--- config.mk ---
export PLATFORM = asap7
export DESIGN_NAME = sw_led_logic_unit_flat
export DESIGN_NICKNAME = d
export VERILOG_FILES = /design/src/rtl/sw_led_logic_unit_pkg.sv /design/src/rtl/sw_led_logic_unit_if.sv /design/src/rtl/sw_led_logic_unit_debounce.sv /design/src/rtl/sw_led_logic_unit.sv /design/src/flat_wrapper.sv
export SDC_FILE = /design/constraint.sdc
export NUM_CORES = 1
export LEC_CHECK = 0
export ABC_AREA = 1
export BUFFER_PORTS_ARGS = -buffer_cell BUFx3_ASAP7_75t_R
export CORE_UTILIZATION = 40
export CORNER = TC
export DETAILED_ROUTE_END_ITERATION = 12
export SKIP_CTS_REPAIR_TIMING = 1
export SLEW_MARGIN = 20
export SYNTH_ARGS = -nofsm -noshare
export SYNTH_HDL_FRONTEND = slang
export SYNTH_SLANG_ARGS = --single-unit
--- constraint.sdc ---
# times in ps, capacitances in fF
create_clock -name clk -period 453 [get_ports clk]
set_input_delay 67.95 -clock clk [delete_from_list [all_inputs] [get_ports clk]]
set_output_delay 67.95 -clock clk [all_outputs]
set_load 1 [all_outputs]
--- src/rtl/sw_led_logic_unit_pkg.sv ---
// Shared LED mode encoding and the constant clog2 used to size debounce counters.
package sw_led_pkg;

  typedef enum logic [1:0] {
    MODE_DIRECT = 2'b00,
    MODE_HOLD   = 2'b01,
    MODE_TOGGLE = 2'b10,
    MODE_RSVD   = 2'b11
  } led_mode_e;

  function automatic int clog2(input int value);
    int r;
    int v;
    r = 0;
    v = value - 1;
    while (v > 0) begin
      r = r + 1;
      v = v >> 1;
    end
    return r;
  endfunction

endpackage

--- src/rtl/sw_led_logic_unit_if.sv ---
// Switch/mode inputs and LED/debounced-switch outputs of the switch-to-LED stage.
interface sw_led_logic_unit_if #(
  parameter int N_SW  = 4,
  parameter int N_LED = 3
);
  logic [N_SW-1:0]  sw;
  logic [1:0]       mode;
  logic [N_LED-1:0] led;
  logic [N_SW-1:0]  sw_db;
  logic             led_change;

  modport master (output sw, output mode, input led, input sw_db, input led_change);
  modport slave  (input sw, input mode, output led, output sw_db, output led_change);
endinterface

--- src/rtl/sw_led_logic_unit_debounce.sv ---
// One switch bit: 2-flop synchroniser then a counter that accepts a change only
// after it has persisted for DEBOUNCE_CYCLES consecutive edges.
module sw_debounce
  import sw_led_pkg::*;
#(
  parameter int DEBOUNCE_CYCLES = 1_000_000
) (
  input  logic clk,
  input  logic rst,
  input  logic d_async,
  output logic q
);

  localparam int CW = clog2(DEBOUNCE_CYCLES + 1);
  localparam logic [CW-1:0] CNT_LAST = CW'(DEBOUNCE_CYCLES - 1);

  logic          meta_q, meta_d;
  logic          sync_q, sync_d;
  logic          db_q, db_d;
  logic [CW-1:0] cnt_q, cnt_d;

  // The counter tops out at DEBOUNCE_CYCLES-1, so it can never wrap.
  always_comb begin
    meta_d = d_async;
    sync_d = meta_q;
    db_d   = db_q;
    cnt_d  = '0;
    if (sync_q != db_q) begin
      if (cnt_q == CNT_LAST) begin
        db_d = ~db_q;
      end else begin
        cnt_d = cnt_q + CW'(1);
      end
    end
  end

  always_ff @(posedge clk or posedge rst) begin
    if (rst) begin
      meta_q <= 1'b0;
      sync_q <= 1'b0;
      db_q   <= 1'b0;
      cnt_q  <= '0;
    end else begin
      meta_q <= meta_d;
      sync_q <= sync_d;
      db_q   <= db_d;
      cnt_q  <= cnt_d;
    end
  end

  assign q = db_q;

endmodule

--- src/rtl/sw_led_logic_unit.sv ---
// Debounced switches index one truth table per LED; LEDs are registered in
// direct, hold or rising-edge toggle mode, with a pulse whenever they change.
module sw_led_logic_unit
  import sw_led_pkg::*;
#(
  parameter int                          N_SW            = 4,
  parameter int                          N_LED           = 3,
  parameter int                          DEBOUNCE_CYCLES = 1_000_000,
  parameter logic [N_LED*(2**N_SW)-1:0] LED_LUT         = 48'hFC00_F000_000F
) (
  input logic               clk,
  input logic               rst,
  sw_led_logic_unit_if.slave io
);

  localparam int W = 2 ** N_SW;

  logic [N_SW-1:0]  sw_db;
  logic [N_LED-1:0] f;
  logic [N_LED-1:0] f_prev_q, f_prev_d;
  logic [N_LED-1:0] led_q, led_d;
  logic             led_change_q, led_change_d;

  for (genvar i = 0; i < N_SW; i++) begin : gen_db
    sw_debounce #(
      .DEBOUNCE_CYCLES(DEBOUNCE_CYCLES)
    ) u_db (
      .clk    (clk),
      .rst    (rst),
      .d_async(io.sw[i]),
      .q      (sw_db[i])
    );
  end

  for (genvar k = 0; k < N_LED; k++) begin : gen_lut
    localparam logic [W-1:0] TT = LED_LUT[k*W +: W];
    assign f[k] = TT[sw_db];
  end

  // f_prev tracks f in every mode so entering toggle never sees a stale edge.
  always_comb begin
    f_prev_d = f;
    led_d    = led_q;
    case (led_mode_e'(io.mode))
      MODE_DIRECT: led_d = f;
      MODE_TOGGLE: led_d = led_q ^ (f & ~f_prev_q);
      default:     led_d = led_q;
    endcase
    led_change_d = (led_d != led_q);
  end

  always_ff @(posedge clk or posedge rst) begin
    if (rst) begin
      f_prev_q     <= '0;
      led_q        <= '0;
      led_change_q <= 1'b0;
    end else begin
      f_prev_q     <= f_prev_d;
      led_q        <= led_d;
      led_change_q <= led_change_d;
    end
  end

  assign io.led        = led_q;
  assign io.sw_db      = sw_db;
  assign io.led_change = led_change_q;

endmodule
--- src/flat_wrapper.sv ---
// flat-port wrapper written by rule: the top's interface ports become plain ports
module sw_led_logic_unit_flat import sw_led_pkg::*;
#(
  parameter int                          N_SW            = 4,
  parameter int                          N_LED           = 3,
  parameter int                          DEBOUNCE_CYCLES = 1_000_000,
  parameter logic [N_LED*(2**N_SW)-1:0] LED_LUT         = 48'hFC00_F000_000F
)
  (clk, rst, io_sw, io_mode, io_led, io_sw_db, io_led_change);
  sw_led_logic_unit_if #(.N_SW(N_SW), .N_LED(N_LED)) io_i ();
  input logic clk;
  input logic rst;
  input wire logic [$bits(io_i.sw)-1:0] io_sw;
  input wire logic [$bits(io_i.mode)-1:0] io_mode;
  output wire logic [$bits(io_i.led)-1:0] io_led;
  output wire logic [$bits(io_i.sw_db)-1:0] io_sw_db;
  output wire logic [$bits(io_i.led_change)-1:0] io_led_change;
  assign io_i.sw = io_sw;
  assign io_i.mode = io_mode;
  assign io_led = io_i.led;
  assign io_sw_db = io_i.sw_db;
  assign io_led_change = io_i.led_change;
  sw_led_logic_unit #(.N_SW(N_SW), .N_LED(N_LED), .DEBOUNCE_CYCLES(DEBOUNCE_CYCLES), .LED_LUT(LED_LUT)) u_core (.clk(clk), .rst(rst), .io(io_i));
endmodule
## Word-level counts from Yosys, hierarchy flattened

Memory sizes are Yosys's and may differ from the RTL's.
Cells that the tools add are included.

| cells by class | value |
|---|---|
| add/sub/neg operators | 4 |
| multiply operators | 0 |
| div/mod/pow operators | 0 |
| $lt $le $gt $ge | 1 |
| equality and inequality tests | 10 |
| shift operators | 0 |
| multiplexer cells | 12 |
| bitwise logic cells | 7 |
| reduce and logical (&&, ||, !) cells | 5 |

Operators with widths:

| operator | count |
|---|---|
| two-way mux 20 bit | 8 |
| adder 20 x 1 -> 20 bit, second input constant | 4 |
| == test 20 bit, second input constant | 4 |
| AND reduction 2 bit | 4 |
| one-hot mux 3 bit (2 select lines) | 1 |
| less-than comparator 4 x 5 -> 1 bit, second input constant | 1 |
| inequality test 1 bit | 4 |
| inverter 1 bit | 4 |
| bitwise AND 3 bit | 1 |
| two-way mux 1 bit | 3 |
| inequality test 3 bit | 1 |
| inverter 3 bit | 1 |
| XOR 3 bit | 1 |
| == test 2 bit, second input constant | 1 |
| logical NOT 2 bit | 1 |

| word-level totals | value |
|---|---|
| flip-flop bits (word level) | 99 |
| latch bits | 0 |
| RAM bits | 0 |
| bits in read-only memories | 48 |
| input bits | 8 |
| output and inout bits | 8 |
| logic and storage cells | 61 |
| memories | 3 |

Memory list:

| memory | depth | bits a word | rd ports | clocked after Yosys merged registers in | wr ports | line | RTL |
|---|---|---|---|---|---|---|---|
| (name not given) | 16 | 1 | 1 | 0 | 0 | sw_led_logic_unit.sv:37 | `assign f[k] = TT[sw_db];` |
| (name not given) | 16 | 1 | 1 | 0 | 0 | sw_led_logic_unit.sv:37 |  |
| (name not given) | 16 | 1 | 1 | 0 | 0 | sw_led_logic_unit.sv:37 |  |

## Logic depth before layout (Yosys ltp)

Gate-level depths: netlist of run 1.

| logic depth | value |
|---|---|
| word-level depth | 6 |
| mapped depth | 9 |
| mapped depth without buffers | 8 |

## Modules after synthesis

From an unflattened synthesis of run 1, not the netlist that was laid out.

| unflattened totals | value |
|---|---|
| cells, all modules | 694 |
| area, all modules | 93.983 µm² |

Modules (own cells, without submodules):

| module | times used | cells each | area an instance (µm²) | sequential area each (µm²) |
|---|---|---|---|---|
| sw_debounce | 4 | 160 | 21.622 | 8.719 |
| sw_led_logic_unit | 1 | 54 | 7.494 | 2.654 |

## Worst setup path before layout of run 1

OpenSTA, ideal clock, no wires.

| path | value |
|---|---|
| kind | reg-to-reg |
| start point | register u_core.gen_db[0].u_db.cnt_q[0] |
| end point | register u_core.gen_db[0].u_db.cnt_q[16] |
| library setup time | 27.7 ps |
| arrival time | 229.5 ps |
| data required time | 425.3 ps |
| path slack | 195.8 ps |
| cell stages (with the launch flop) | 9 |
| path buffers | 0 |
| period minus slack after synthesis | 257.2 ps |
| cells stage by stage | DFFASRHQNx1 > NOR2x2 > NAND2x2 > INVx4 > NAND2x2 > NOR2x2 > INVx4 > OAI21x1 > AOI21x1 |

| between the ends | value |
|---|---|
| word-level cells in the longest chain between the ends | 3 |
| elaborated cells between the ends (all ways) | 4 |
| those cells by class | add/sub: 1; eq/ne: 1; mux: 2 |

Ends and longest elaborated chain:

| element | line | RTL |
|---|---|---|
| start: declaration | sw_led_logic_unit_debounce.sv:20 | `logic [CW-1:0] cnt_q, cnt_d;` |
| start signal: assignment | sw_led_logic_unit_debounce.sv:47 | `cnt_q <= cnt_d;` |
| adder 20 x 1 -> 20 bit or == test 20 bit (tied branches) | sw_led_logic_unit_debounce.sv:32, sw_led_logic_unit_debounce.sv:29 |  |
| two-way mux 20 bit * | sw_led_logic_unit_debounce.sv:29 | `if (cnt_q == CNT_LAST) begin` |
| two-way mux 20 bit * | sw_led_logic_unit_debounce.sv:28 | `if (sync_q != db_q) begin` |
| net u_core.gen_db[0].u_db.cnt_d[16] | sw_led_logic_unit_debounce.sv:20 |  |

Mark *: on every way through the listed nets, which the timed path passes. The rest lies on a longest branch.
A chain may end at the register's enable or synchronous reset.

## Final worst setup path of run 1

| path | value |
|---|---|
| start point | register u_core.gen_db[3].u_db.cnt_q[0] |
| end point | register u_core.gen_db[3].u_db.cnt_q[17] |

| between the ends | value |
|---|---|
| word-level cells in the longest chain between the ends | 3 |
| elaborated cells between the ends (all ways) | 4 |
| those cells by class | add/sub: 1; eq/ne: 1; mux: 2 |

Ends and longest elaborated chain:

| element | line |
|---|---|
| start: declaration | sw_led_logic_unit_debounce.sv:20 |
| start signal: assignment | sw_led_logic_unit_debounce.sv:47 |
| adder 20 x 1 -> 20 bit or == test 20 bit (tied branches) | sw_led_logic_unit_debounce.sv:32, sw_led_logic_unit_debounce.sv:29 |
| two-way mux 20 bit * | sw_led_logic_unit_debounce.sv:29 |
| two-way mux 20 bit * | sw_led_logic_unit_debounce.sv:28 |
| net u_core.gen_db[3].u_db.cnt_d[17] | sw_led_logic_unit_debounce.sv:20 |

Marks and branches as above.

==> results of run 1 <==
power breakdown:
part           switching (µW)  total [µW]  internal (µW)
Combinational            23.3        32.9           9.59
Sequential               4.28         158            154
Clock                    95.0         139           44.5
cell type report:
class / instances / area share
tap: 106 / 0.03245
clock buffer: 9 / 0.009643
clock inverter: 7 / 0.006735
tie: 99 / 0.04546
multi-input combinational: 433 / 0.4490
sequential: 99 / 0.3940
timing repair buffer: 20 / 0.01837
inverter: 93 / 0.04439
per-layer routing:
layer	GRT usage	routed length, µm	part of all wire
M5	0.01675	25	0.018
M7	0	0	0
M2	0.1557	593	0.44
M4	0.01210	76	0.056
M6	0	0	0
M3	0.1201	667	0.49
worst max-delay path: cells and delay by family, from the launching register on:
kind	cells	cell delay [ps]
simple gates	7	180
flops	1	77
cells by family (layout without fill, tap and decap cells):
logic type / after synthesis / in the layout / synth area share
xor gates and xnor gates: 7 / 7 / 0.01318
other: 1 / 99 / 0.0005137
buffers and inverters: 101 / 129 / 0.05651
DFF: 99 / 99 / 0.4408
and+or+nand+nor: 334 / 334 / 0.3733
AOI/OAI and AO/OA: 92 / 92 / 0.1158
cell usage after synthesis, types with 2 or more instances:
| cell | number |
|---|---|
| NOR2x1 | 114 |
| DFFASRHQNx1 | 99 |
| NAND2x1 | 90 |
| INVx1 | 88 |
| AND3x1 | 47 |
| AOI21x1 | 33 |
| AND2x2 | 32 |
| AO21x1 | 26 |
| OAI21x1 | 20 |
| NAND3x1 | 19 |
| OA21x2 | 12 |
| NOR2x2 | 8 |
| OR3x1 | 7 |
| BUFx2 | 6 |
| NAND2x2 | 5 |
| NOR3x1 | 5 |
| AND4x1 | 4 |
| XNOR2x2 | 4 |
| INVx2 | 3 |
| OR2x2 | 3 |
| XOR2x2 | 3 |
| BUFx3 | 2 |
| INVx4 | 2 |
final timing paths:
path	from	end	slack (ps)
max	u_core.gen_db[3].u_db.cnt_q[0]	u_core.gen_db[3].u_db.cnt_q[17]	177
min	io_sw[3]	u_core.gen_db[3].u_db.meta_q	10
max reg2reg	u_core.gen_db[3].u_db.cnt_q[0]	u_core.gen_db[3].u_db.cnt_q[17]	177
min reg2reg	u_core.gen_db[1].u_db.meta_q	u_core.gen_db[1].u_db.sync_q	44
max in group asynchronous	rst	u_core.gen_db[0].u_db.cnt_q[17]	301
min in group asynchronous	rst	u_core.gen_db[1].u_db.cnt_q[18]	33
metrics by stage:
step | hold slack, ps | cells | utilization
after floorplan | 46.63 | 732 | -
after global placement | 47.32 | 846 | 0.4493
after detailed placement | 47.86 | 846 | 0.4493
after CTS | -9.047 | 862 | 0.4568
after global routing | 3.380 | 866 | 0.4582
final | 9.868 | 866 | 0.4582
sequential cells by signal, summed over array words and instances, names as in the netlist:
| register | cells |
|---|---|
| u_core.f_prev_q | 3 |
| u_core.gen_db.u_db.cnt_q | 80 |
| u_core.gen_db.u_db.meta_q | 4 |
| u_core.gen_db.u_db.q | 4 |
| u_core.gen_db.u_db.sync_q | 4 |
| u_core.io.led | 3 |
| u_core.io.led_change | 1 |
==> flow_summary_export.csv, run 1 <==
group,metric,value,unit
floorplan,io-pin-count,16,
placed_design,hpwl,1.019,mm
global_routing,grt_pass1_vias,5048,
floorplan,die_x,16.59,µm
clock_tree,cts_tree,"done",
global_routing,grt-ovfl-total,0,
global_routing,grt_pass1_wl,2.304,mm
synth,avgSynthCellArea,0.1343,µm²
cells_and_area,seq_area,37.53,µm²
critical_path,crit_slowest_cell,"DFFASRHQNx1",
drt,drt_pre_antenna_iters,3,
critical_path,critPathMaxFanout,5,
floorplan,die_h,16.59,µm
cells_and_area,mostFrequentLayoutCells,"NOR2x1, DFFASRHQNx1, TIEHIx1, NAND2x1, INVx1",
sta,maxSlewViolCount,0,
floorplan,std_cell_rows,53,
job,cap_violations,0,
sta,fin_crit,276.0,ps
cells_and_area,final_area,95.25,µm²
sta,maxSlewHeadroom,0.3742,
sta,worst_pin_slew,200.2,ps
cells_and_area,fill_cells,1110,
cells_and_area,syn_to_final_growth,11.87,%
clock_tree,cts_buffers,9,
synth,ys_seq_area_frac,0.4408,
floorplan,start_util,0.4096,
critical_path,start_kind,"register",
critical_path,max_stage_delay,77,ps
clock_tree,htree_levels,3,
synth,synthesis.area,85.15,µm²
critical_path,reg2regPathDepth,7,
placed_design,gp_congestion,0.5706,
sta,rsz0062_at_grt,"false",
global_routing,grt_use_total,0.06225,
synth,syn-instance-count,634,
placed_design,io_buffers,15,
drt,routed_via_density,6.178,
pwr,power.density,3473,nW/µm²
sta,finalCritPeriodShare,0.6093,
synth,yosys-top-cells-area,"DFFASRHQNx1, NOR2x1, NAND2x1",
synth,yosysUniqueCellTypes,25,
critical_path,required,503,ps
sta,fmax,3.623,GHz
synth,async_reset_ff_frac,1.000,
floorplan,core_area,207.9,µm²
synth,synth-main-ff-cell,"DFFASRHQNx1",
drt,ant_nets,0,
placed_design,dpl-instance-area,93.40,µm²
drt,drtIter0Drc,140,
cells_and_area,antennaDiodeCount,0,
synth,yosys_warnings,1,
synth,synth_top_cell_by_area,"DFFASRHQNx1",
pwr,ir_worst_vdd,1.505,mV
critical_path,worstSetupEndpointType,"register",
clock_tree,clock_path_buffers,2,
global_routing,grt_max_degree,64,
clock_tree,numClockSinks,99,
critical_path,crit_arrival,326,ps
clock_tree,root_buffer,"BUFx4",
worst_hold_path,hp-class,"in2reg",
sta,finClkSkew,5.975,ps
drt,wl_per_cell,1.574,µm
drt,vias,5350,
pwr,power.leakage,0.05998,µW
pwr,p_total,330.8,µW
floorplan,die_area,275.2,µm²
sta,hold_viol,0,
clock_tree,clk_pin_slew,32,ps
sta,setup_ws,177.0,ps
drt,wirelength,1.363,mm
clock_tree,clock_latency,68,ps
sta,setup_viol,0,
drt,drc,0,
sta,tns,0,ps
cells_and_area,layout-drive-gt1-share,0.1434,
placed_design,dp_slack,177.7,ps
critical_path,crit_type,"reg2reg",
run_status,status,"complete, no violations",
cells_and_area,final_common_cell,"NOR2x1",
worst_hold_path,min_path_cells,2,
synth,ys_seq_elements,99,
cells_and_area,nNetsFinal,763,
critical_path,cp_cell_sequence,"NOR2x2 -> NAND2x2 -> NOR2x1 -> NAND2x1 -> NOR2x1 -> NAND2x1 -> AND3x1",
cells_and_area,multi_input_area,42.76,µm²
synth,post-synth-top-area-fraction,0.4408,
(Power assumes the default switching activity.)
==> run 2, diff against run 1 <==
Clock period 453 ps to 230 ps, I/O delays scaled along.
==> flow_summary_export.csv, run 2 (synthesized netlist as in run 1, its figures left out) <==
group,metric,value,unit
run_status,status,"finished, violations left",
run_status,violations,"negative setup slack",
clock_tree,clock_path_buffers,2,
drt,vias,6055,
sta,finClkSkew,5.043,ps
pwr,p_switching,231.1,µW
sta,rsz0062_at_grt,"true",
critical_path,worstSetupEndpointType,"register",
pwr,power.density,6244,nW/µm²
floorplan,std_cell_rows,53,
cells_and_area,layout-drive-gt1-share,0.3376,
global_routing,grt-ovfl-total,0,
floorplan,die_area,275.2,µm²
critical_path,cp_cell_sequence,"NOR2x1 -> NAND2x2 -> INVx4 -> NAND2x2 -> BUFx3 -> BUFx6f -> OR3x1 -> AND3x1",
clock_tree,clock_latency,67,ps
floorplan,die_h,16.59,µm
cells_and_area,antennaDiodeCount,0,
pwr,power.leakage,0.09668,µW
pwr,power_frac_seq,0.438,
cells_and_area,largest_register,"u_core.gen_db.u_db.cnt_q",
drt,ant_nets,0,
drt,drtIter0Drc,91,
placed_design,gp_congestion,0.5418,
global_routing,grt_pass1_vias,5643,
pwr,pwr-share-comb,0.130,
critical_path,crit_type,"reg2reg",
clock_tree,htree_levels,3,
sta,maxSlewHeadroom,0.7383,
drt,wirelength,1.504,mm
cells_and_area,largest_reg_flops,80,
worst_hold_path,hold_end,"u_core.io.led[1]",
global_routing,grt_use_total,0.06801,
floorplan,start_util,0.4096,
critical_path,crit_arrival,299,ps
sta,tns,-310.6,ps
critical_path,reg2regPathDepth,8,
placed_design,io_buffers,15,
critical_path,start_kind,"register",
placed_design,dp.cells,980,
critical_path,r2r-end,"u_core.gen_db[0].u_db.cnt_q[11]",
cells_and_area,final_common_cell,"BUFx3",
global_routing,grt_max_degree,32,
critical_path,max_stage_delay,65,ps
pwr,intPower,476.6,µW
worst_hold_path,min_from,"io_mode[1]",
drt,routed_via_density,5.794,
job,cap_violations,0,
worst_hold_path,hp-class,"in2reg",
clock_tree,cts_tree,"done",
pwr,ir_worst_vdd,3.004,mV
pwr,power.share.clock,0.432,
sta,fmax,4.052,GHz
placed_design,dpl-instance-area,106.2,µm²
cells_and_area,nNetsFinal,942,
critical_path,critPathMaxFanout,5,
cells_and_area,fin_cells,1045,
critical_path,cp.buffers_inverters,3,
cells_and_area,syn_to_final_growth,33.13,%
clock_tree,root_buffer,"BUFx4",
cells_and_area,final_area,113.4,µm²
drt,drc,0,
clock_tree,clk_pin_slew,28,ps
critical_path,cp_top_family,"simple AND/OR/NAND/NOR gates",
critical_path,crit_slowest_cell,"DFFASRHQNx1",
floorplan,core_area,207.9,µm²
sta,fin_crit,246.8,ps
sta,whs,8.612,ps
clock_tree,numClockSinks,99,
sta,hold_viol,0,
floorplan,io-pin-count,16,
clock_tree,cts_buffers,9,
critical_path,r2r_start,"u_core.gen_db[0].u_db.cnt_q[3]",
floorplan,die_x,16.59,µm
sta,setup_ws,-16.80,ps
sta,worst_pin_slew,83.74,ps
critical_path,cpMostUsedCell,"NAND2x2",
worst_hold_path,min_path_cells,5,
sta,finalCritPeriodShare,1.073,
placed_design,hpwl,1.170,mm
critical_path,r2r_slack,-17,ps
drt,wl_per_cell,1.439,µm
critical_path,required,282,ps
global_routing,grt_pass1_wl,2.519,mm
sta,maxSlewViolCount,0,
pwr,switching_share,0.3265,
drt,drt_pre_antenna_iters,3,
sta,setup_viol,42,
cells_and_area,mostFrequentLayoutCells,"BUFx3, NOR2x1, DFFASRHQNx1, TIEHIx1, NAND2x1",
## run 2: worst min-delay path, cell delays in order
cell and delay, ps:
BUFx3 16, NOR2x1 13, NOR2x1 12, OAI21x1 10, NAND2x1 8
## run 2: per-stage QoR
stage	worst slack (ps)	util	power [µW]
global route	-26.15	0.5453	735.6
global placement	-12.68	0.5108	400.5
finish	-16.80	0.5453	707.8
detailed placement	-17.59	0.5108	401.3
CTS	-18.16	0.5197	705.9
floorplan	-26.58	-	374.0
## run 2: layout make-up
class | count | area, µm²
fillers | 1138 | 94.51
tie cells | 99 | 4.330
well taps | 106 | 3.091
inverters | 93 | 4.418
clock inverters | 2 | 0.1895
repair buffers | 199 | 18.06
multi-input cells | 433 | 44.09
clock buffers | 14 | 1.648
flip-flops and latches | 99 | 37.53
## run 2: worst max path at each step
stage / startpoint / endpoint / cells past startpoint
6_report: u_core.gen_db[0].u_db.cnt_q[3] / u_core.gen_db[0].u_db.cnt_q[11] / 8
5_1_grt: u_core.gen_db[0].u_db.cnt_q[0] / u_core.gen_db[0].u_db.cnt_q[6] / 8
4_1_cts: u_core.gen_db[1].u_db.cnt_q[0] / u_core.gen_db[1].u_db.cnt_q[12] / 7
3_5_place_dp: u_core.gen_db[0].u_db.cnt_q[2] / u_core.gen_db[0].u_db.cnt_q[6] / 8
3_3_place_gp: u_core.gen_db[0].u_db.cnt_q[2] / u_core.gen_db[0].u_db.cnt_q[16] / 8
2_1_floorplan: u_core.gen_db[0].u_db.cnt_q[1] / u_core.gen_db[0].u_db.cnt_q[16] / 8
## run 2: per-layer routing
layer	global-route usage	wire length, µm	up-vias
M1	-	-	2481
M2	0.1549	614	3400
M3	0.1434	798	155
M4	0.01674	69	19
M5	0.01486	20	0
M6	0	0	0
M7	0	0	-
## run 2: power groups by stage
stage	registers [µW]	clock network, µW	logic (µW)
3_3_place_gp	320	0	80.4
3_5_place_dp	320	0	80.9
6_report	310	306	92.2
2_1_floorplan	321	0	52.8
5_1_grt	310	327	98.2
4_1_cts	310	315	81.1
==> run 3, diff against run 2 <==
Settings changed: SYNTH_HIERARCHICAL from default to 1, SYNTH_MINIMUM_KEEP_SIZE from default to 0.
==> flow_summary_export.csv, run 3 <==
group,metric,value,unit
synth,synth_common_cells,"INVx1, DFFASRHQNx1, NOR2x1",
drt,wirelength,1.599,mm
placed_design,dp_slack,-5.783,ps
critical_path,startpoint,"u_core/gen_db[0].u_db/cnt_q[1]",
clock_tree,htree_levels,3,
global_routing,grt_pass1_vias,5950,
pwr,power.leakage,0.1055,µW
drt,route.m4.wl,67,µm
cells_and_area,multi_input_area,51.39,µm²
critical_path,r2r_start,"u_core/gen_db[0].u_db/cnt_q[1]",
synth,ys_seq_elements,99,
critical_path,critPathMaxFanout,7,
cells_and_area,layout-drive-gt1-share,0.3496,
placed_design,io_buffers,15,
clock_tree,numClockSinks,99,
sta,setup_ws,-8.626,ps
global_routing,grt_max_degree,24,
cells_and_area,largest_register,"u_core/gen_db.u_db/cnt_q",
sta,maxSlewViolCount,0,
job,cap_violations,0,
floorplan,start_util,0.4067,
critical_path,start_kind,"register",
cells_and_area,seq_area,37.53,µm²
cells_and_area,mostFrequentLayoutCells,"BUFx3, INVx1, DFFASRHQNx1, TIEHIx1, NOR2x1",
critical_path,cp.depth,6,
synth,synth-main-ff-cell,"DFFASRHQNx1",
synth,async_reset_ff_frac,1.000,
pwr,power.density,5518,nW/µm²
sta,worst_pin_slew,113.7,ps
sta,finalCritPeriodShare,1.038,
sta,rsz0062_at_grt,"true",
critical_path,max_stage_delay,72,ps
clock_tree,cts_tree,"done",
drt,wl_m3,817,µm
drt,routed_via_density,5.648,
floorplan,die_area,300.3,µm²
synth,post-synth-top-area-fraction,0.3993,
cells_and_area,post-route-util,0.5299,
run_status,status,"finished, violations left",
drt,vias,6303,
cells_and_area,largest_reg_flops,80,
sta,setup_viol,15,
drt,drc,0,
drt,drtIter0Drc,97,
floorplan,core_area,231.1,µm²
critical_path,cp_top_family,"simple AND/OR/NAND/NOR gates",
drt,drt_pre_antenna_iters,4,
synth,avgSynthCellArea,0.1354,µm²
sta,fin_crit,238.6,ps
critical_path,crit_type,"reg2reg",
synth,yosys_warnings,37,
critical_path,cp.buffers_inverters,0,
synth,yosysMostFrequentCell,"INVx1",
critical_path,worstSetupEndpointType,"register",
placed_design,gp_congestion,0.5363,
synth,yosys-top-cells-area,"DFFASRHQNx1, NOR2x1, NAND2x1",
floorplan,std_cell_rows,56,
critical_path,crit_slowest_cell,"DFFASRHQNx1",
synth,ys_seq_area_frac,0.3993,
clock_tree,root_buffer,"BUFx4",
critical_path,reg2regPathDepth,6,
sta,finClkSkew,5.936,ps
synth,synth_top_cell_by_area,"DFFASRHQNx1",
global_routing,grt-ovfl-total,0,
cells_and_area,final_common_cell,"BUFx3",
critical_path,required,277,ps
sta,maxSlewHeadroom,0.6446,
floorplan,io-pin-count,16,
synth,synthesis.area,93.98,µm²
drt,ant_nets,0,
cells_and_area,nNetsFinal,1008,
clock_tree,clk_pin_slew,30,ps
critical_path,crit_arrival,286,ps
worst_hold_path,hp-class,"in2async",
drt,wl_per_cell,1.433,µm
cells_and_area,fill_cells,1307,
synth,syn-instance-count,694,
floorplan,die_x,17.33,µm
pwr,ir_worst_vdd,2.684,mV
global_routing,grt_pass1_wl,2.671,mm
critical_path,cp_cell_sequence,"NOR2x2 -> NAND2x2 -> NOR2x2 -> NAND2x2 -> OAI21x1 -> AOI21x1",
drt,m2_length,676,µm
floorplan,die_h,17.33,µm
synth,yosysUniqueCellTypes,27,
sta,fmax,4.191,GHz
cells_and_area,syn_to_final_growth,30.28,%
placed_design,hpwl,1.248,mm
global_routing,grt_use_total,0.06707,
clock_tree,cts_buffers,9,
cells_and_area,antennaDiodeCount,0,
run_status,violations,"negative setup slack",
sta,hold_viol,0,
clock_tree,clock_latency,67,ps
clock_tree,clock_path_buffers,2,
## run 3: logic make-up after synthesis
family,count (synthesis),synth area share
simple gates,361,0.4044
buf+inv,125,0.06330
flops,99,0.3993
compound gates,96,0.1170
xor+xnor,8,0.01365
other cells,5,0.002327
## run 3: worst paths after layout
path / to / slack, ps
hold / removal: u_core/gen_db[1].u_db/meta_q / 3
hold reg to reg: u_core/gen_db[1].u_db/sync_q / 40
max in group asynchronous: u_core/gen_db[3].u_db/cnt_q[6] / 150
min in group clk: u_core/io.led[0] / 11
setup / recovery: u_core/gen_db[0].u_db/cnt_q[19] / -9
setup reg to reg: u_core/gen_db[0].u_db/cnt_q[19] / -9
## run 3: through the flow
| step | instances | hold WS (ps) | power [µW] | instance area, µm² | TNS, ps |
|---|---|---|---|---|---|
| after global routing | 1116 | 0.5222 | 700.8 | 122.4 | -347.2 |
| after detailed placement | 1051 | 38.59 | 400.3 | 115.4 | -80.57 |
| after CTS | 1066 | -42.34 | 675.7 | 116.9 | -144.5 |
| after floorplan | 788 | 24.12 | 377.8 | 98.36 | -273.0 |
| after global placement | 1051 | 38.56 | 400.0 | 115.4 | -10.90 |
| final | 1116 | 2.833 | 675.7 | 122.4 | -67.84 |
## run 3: per-layer routing
metal / vias to the layer above / share of wire / global-route usage
M1: 2657 / - / -
M2: 3481 / 0.42 / 0.1605
M3: 142 / 0.51 / 0.1362
M4: 23 / 0.042 / 0.01129
M5: 0 / 0.024 / 0.02000
M6: 0 / 0 / 0
M7: - / 0 / 0
## run 3: area by class of cell
type,instances,area share
clock buffer,10,0.008931
clock inverter,5,0.003810
inverter,116,0.04346
multi-input combinational,465,0.4197
sequential,99,0.3065
tap,112,0.02667
tie,99,0.03537
timing repair buffer,210,0.1555
## run 3: worst min-delay path: stages
cell and delay (ps):
BUFx2 15, BUFx3 19, BUFx2 22, INVx1 11
## run 3: power by group
part           total (µW)  switching, µW  internal [µW]
clock                 281            183           98.0
combinational        84.7           52.7           31.9
sequential            310           6.76            304
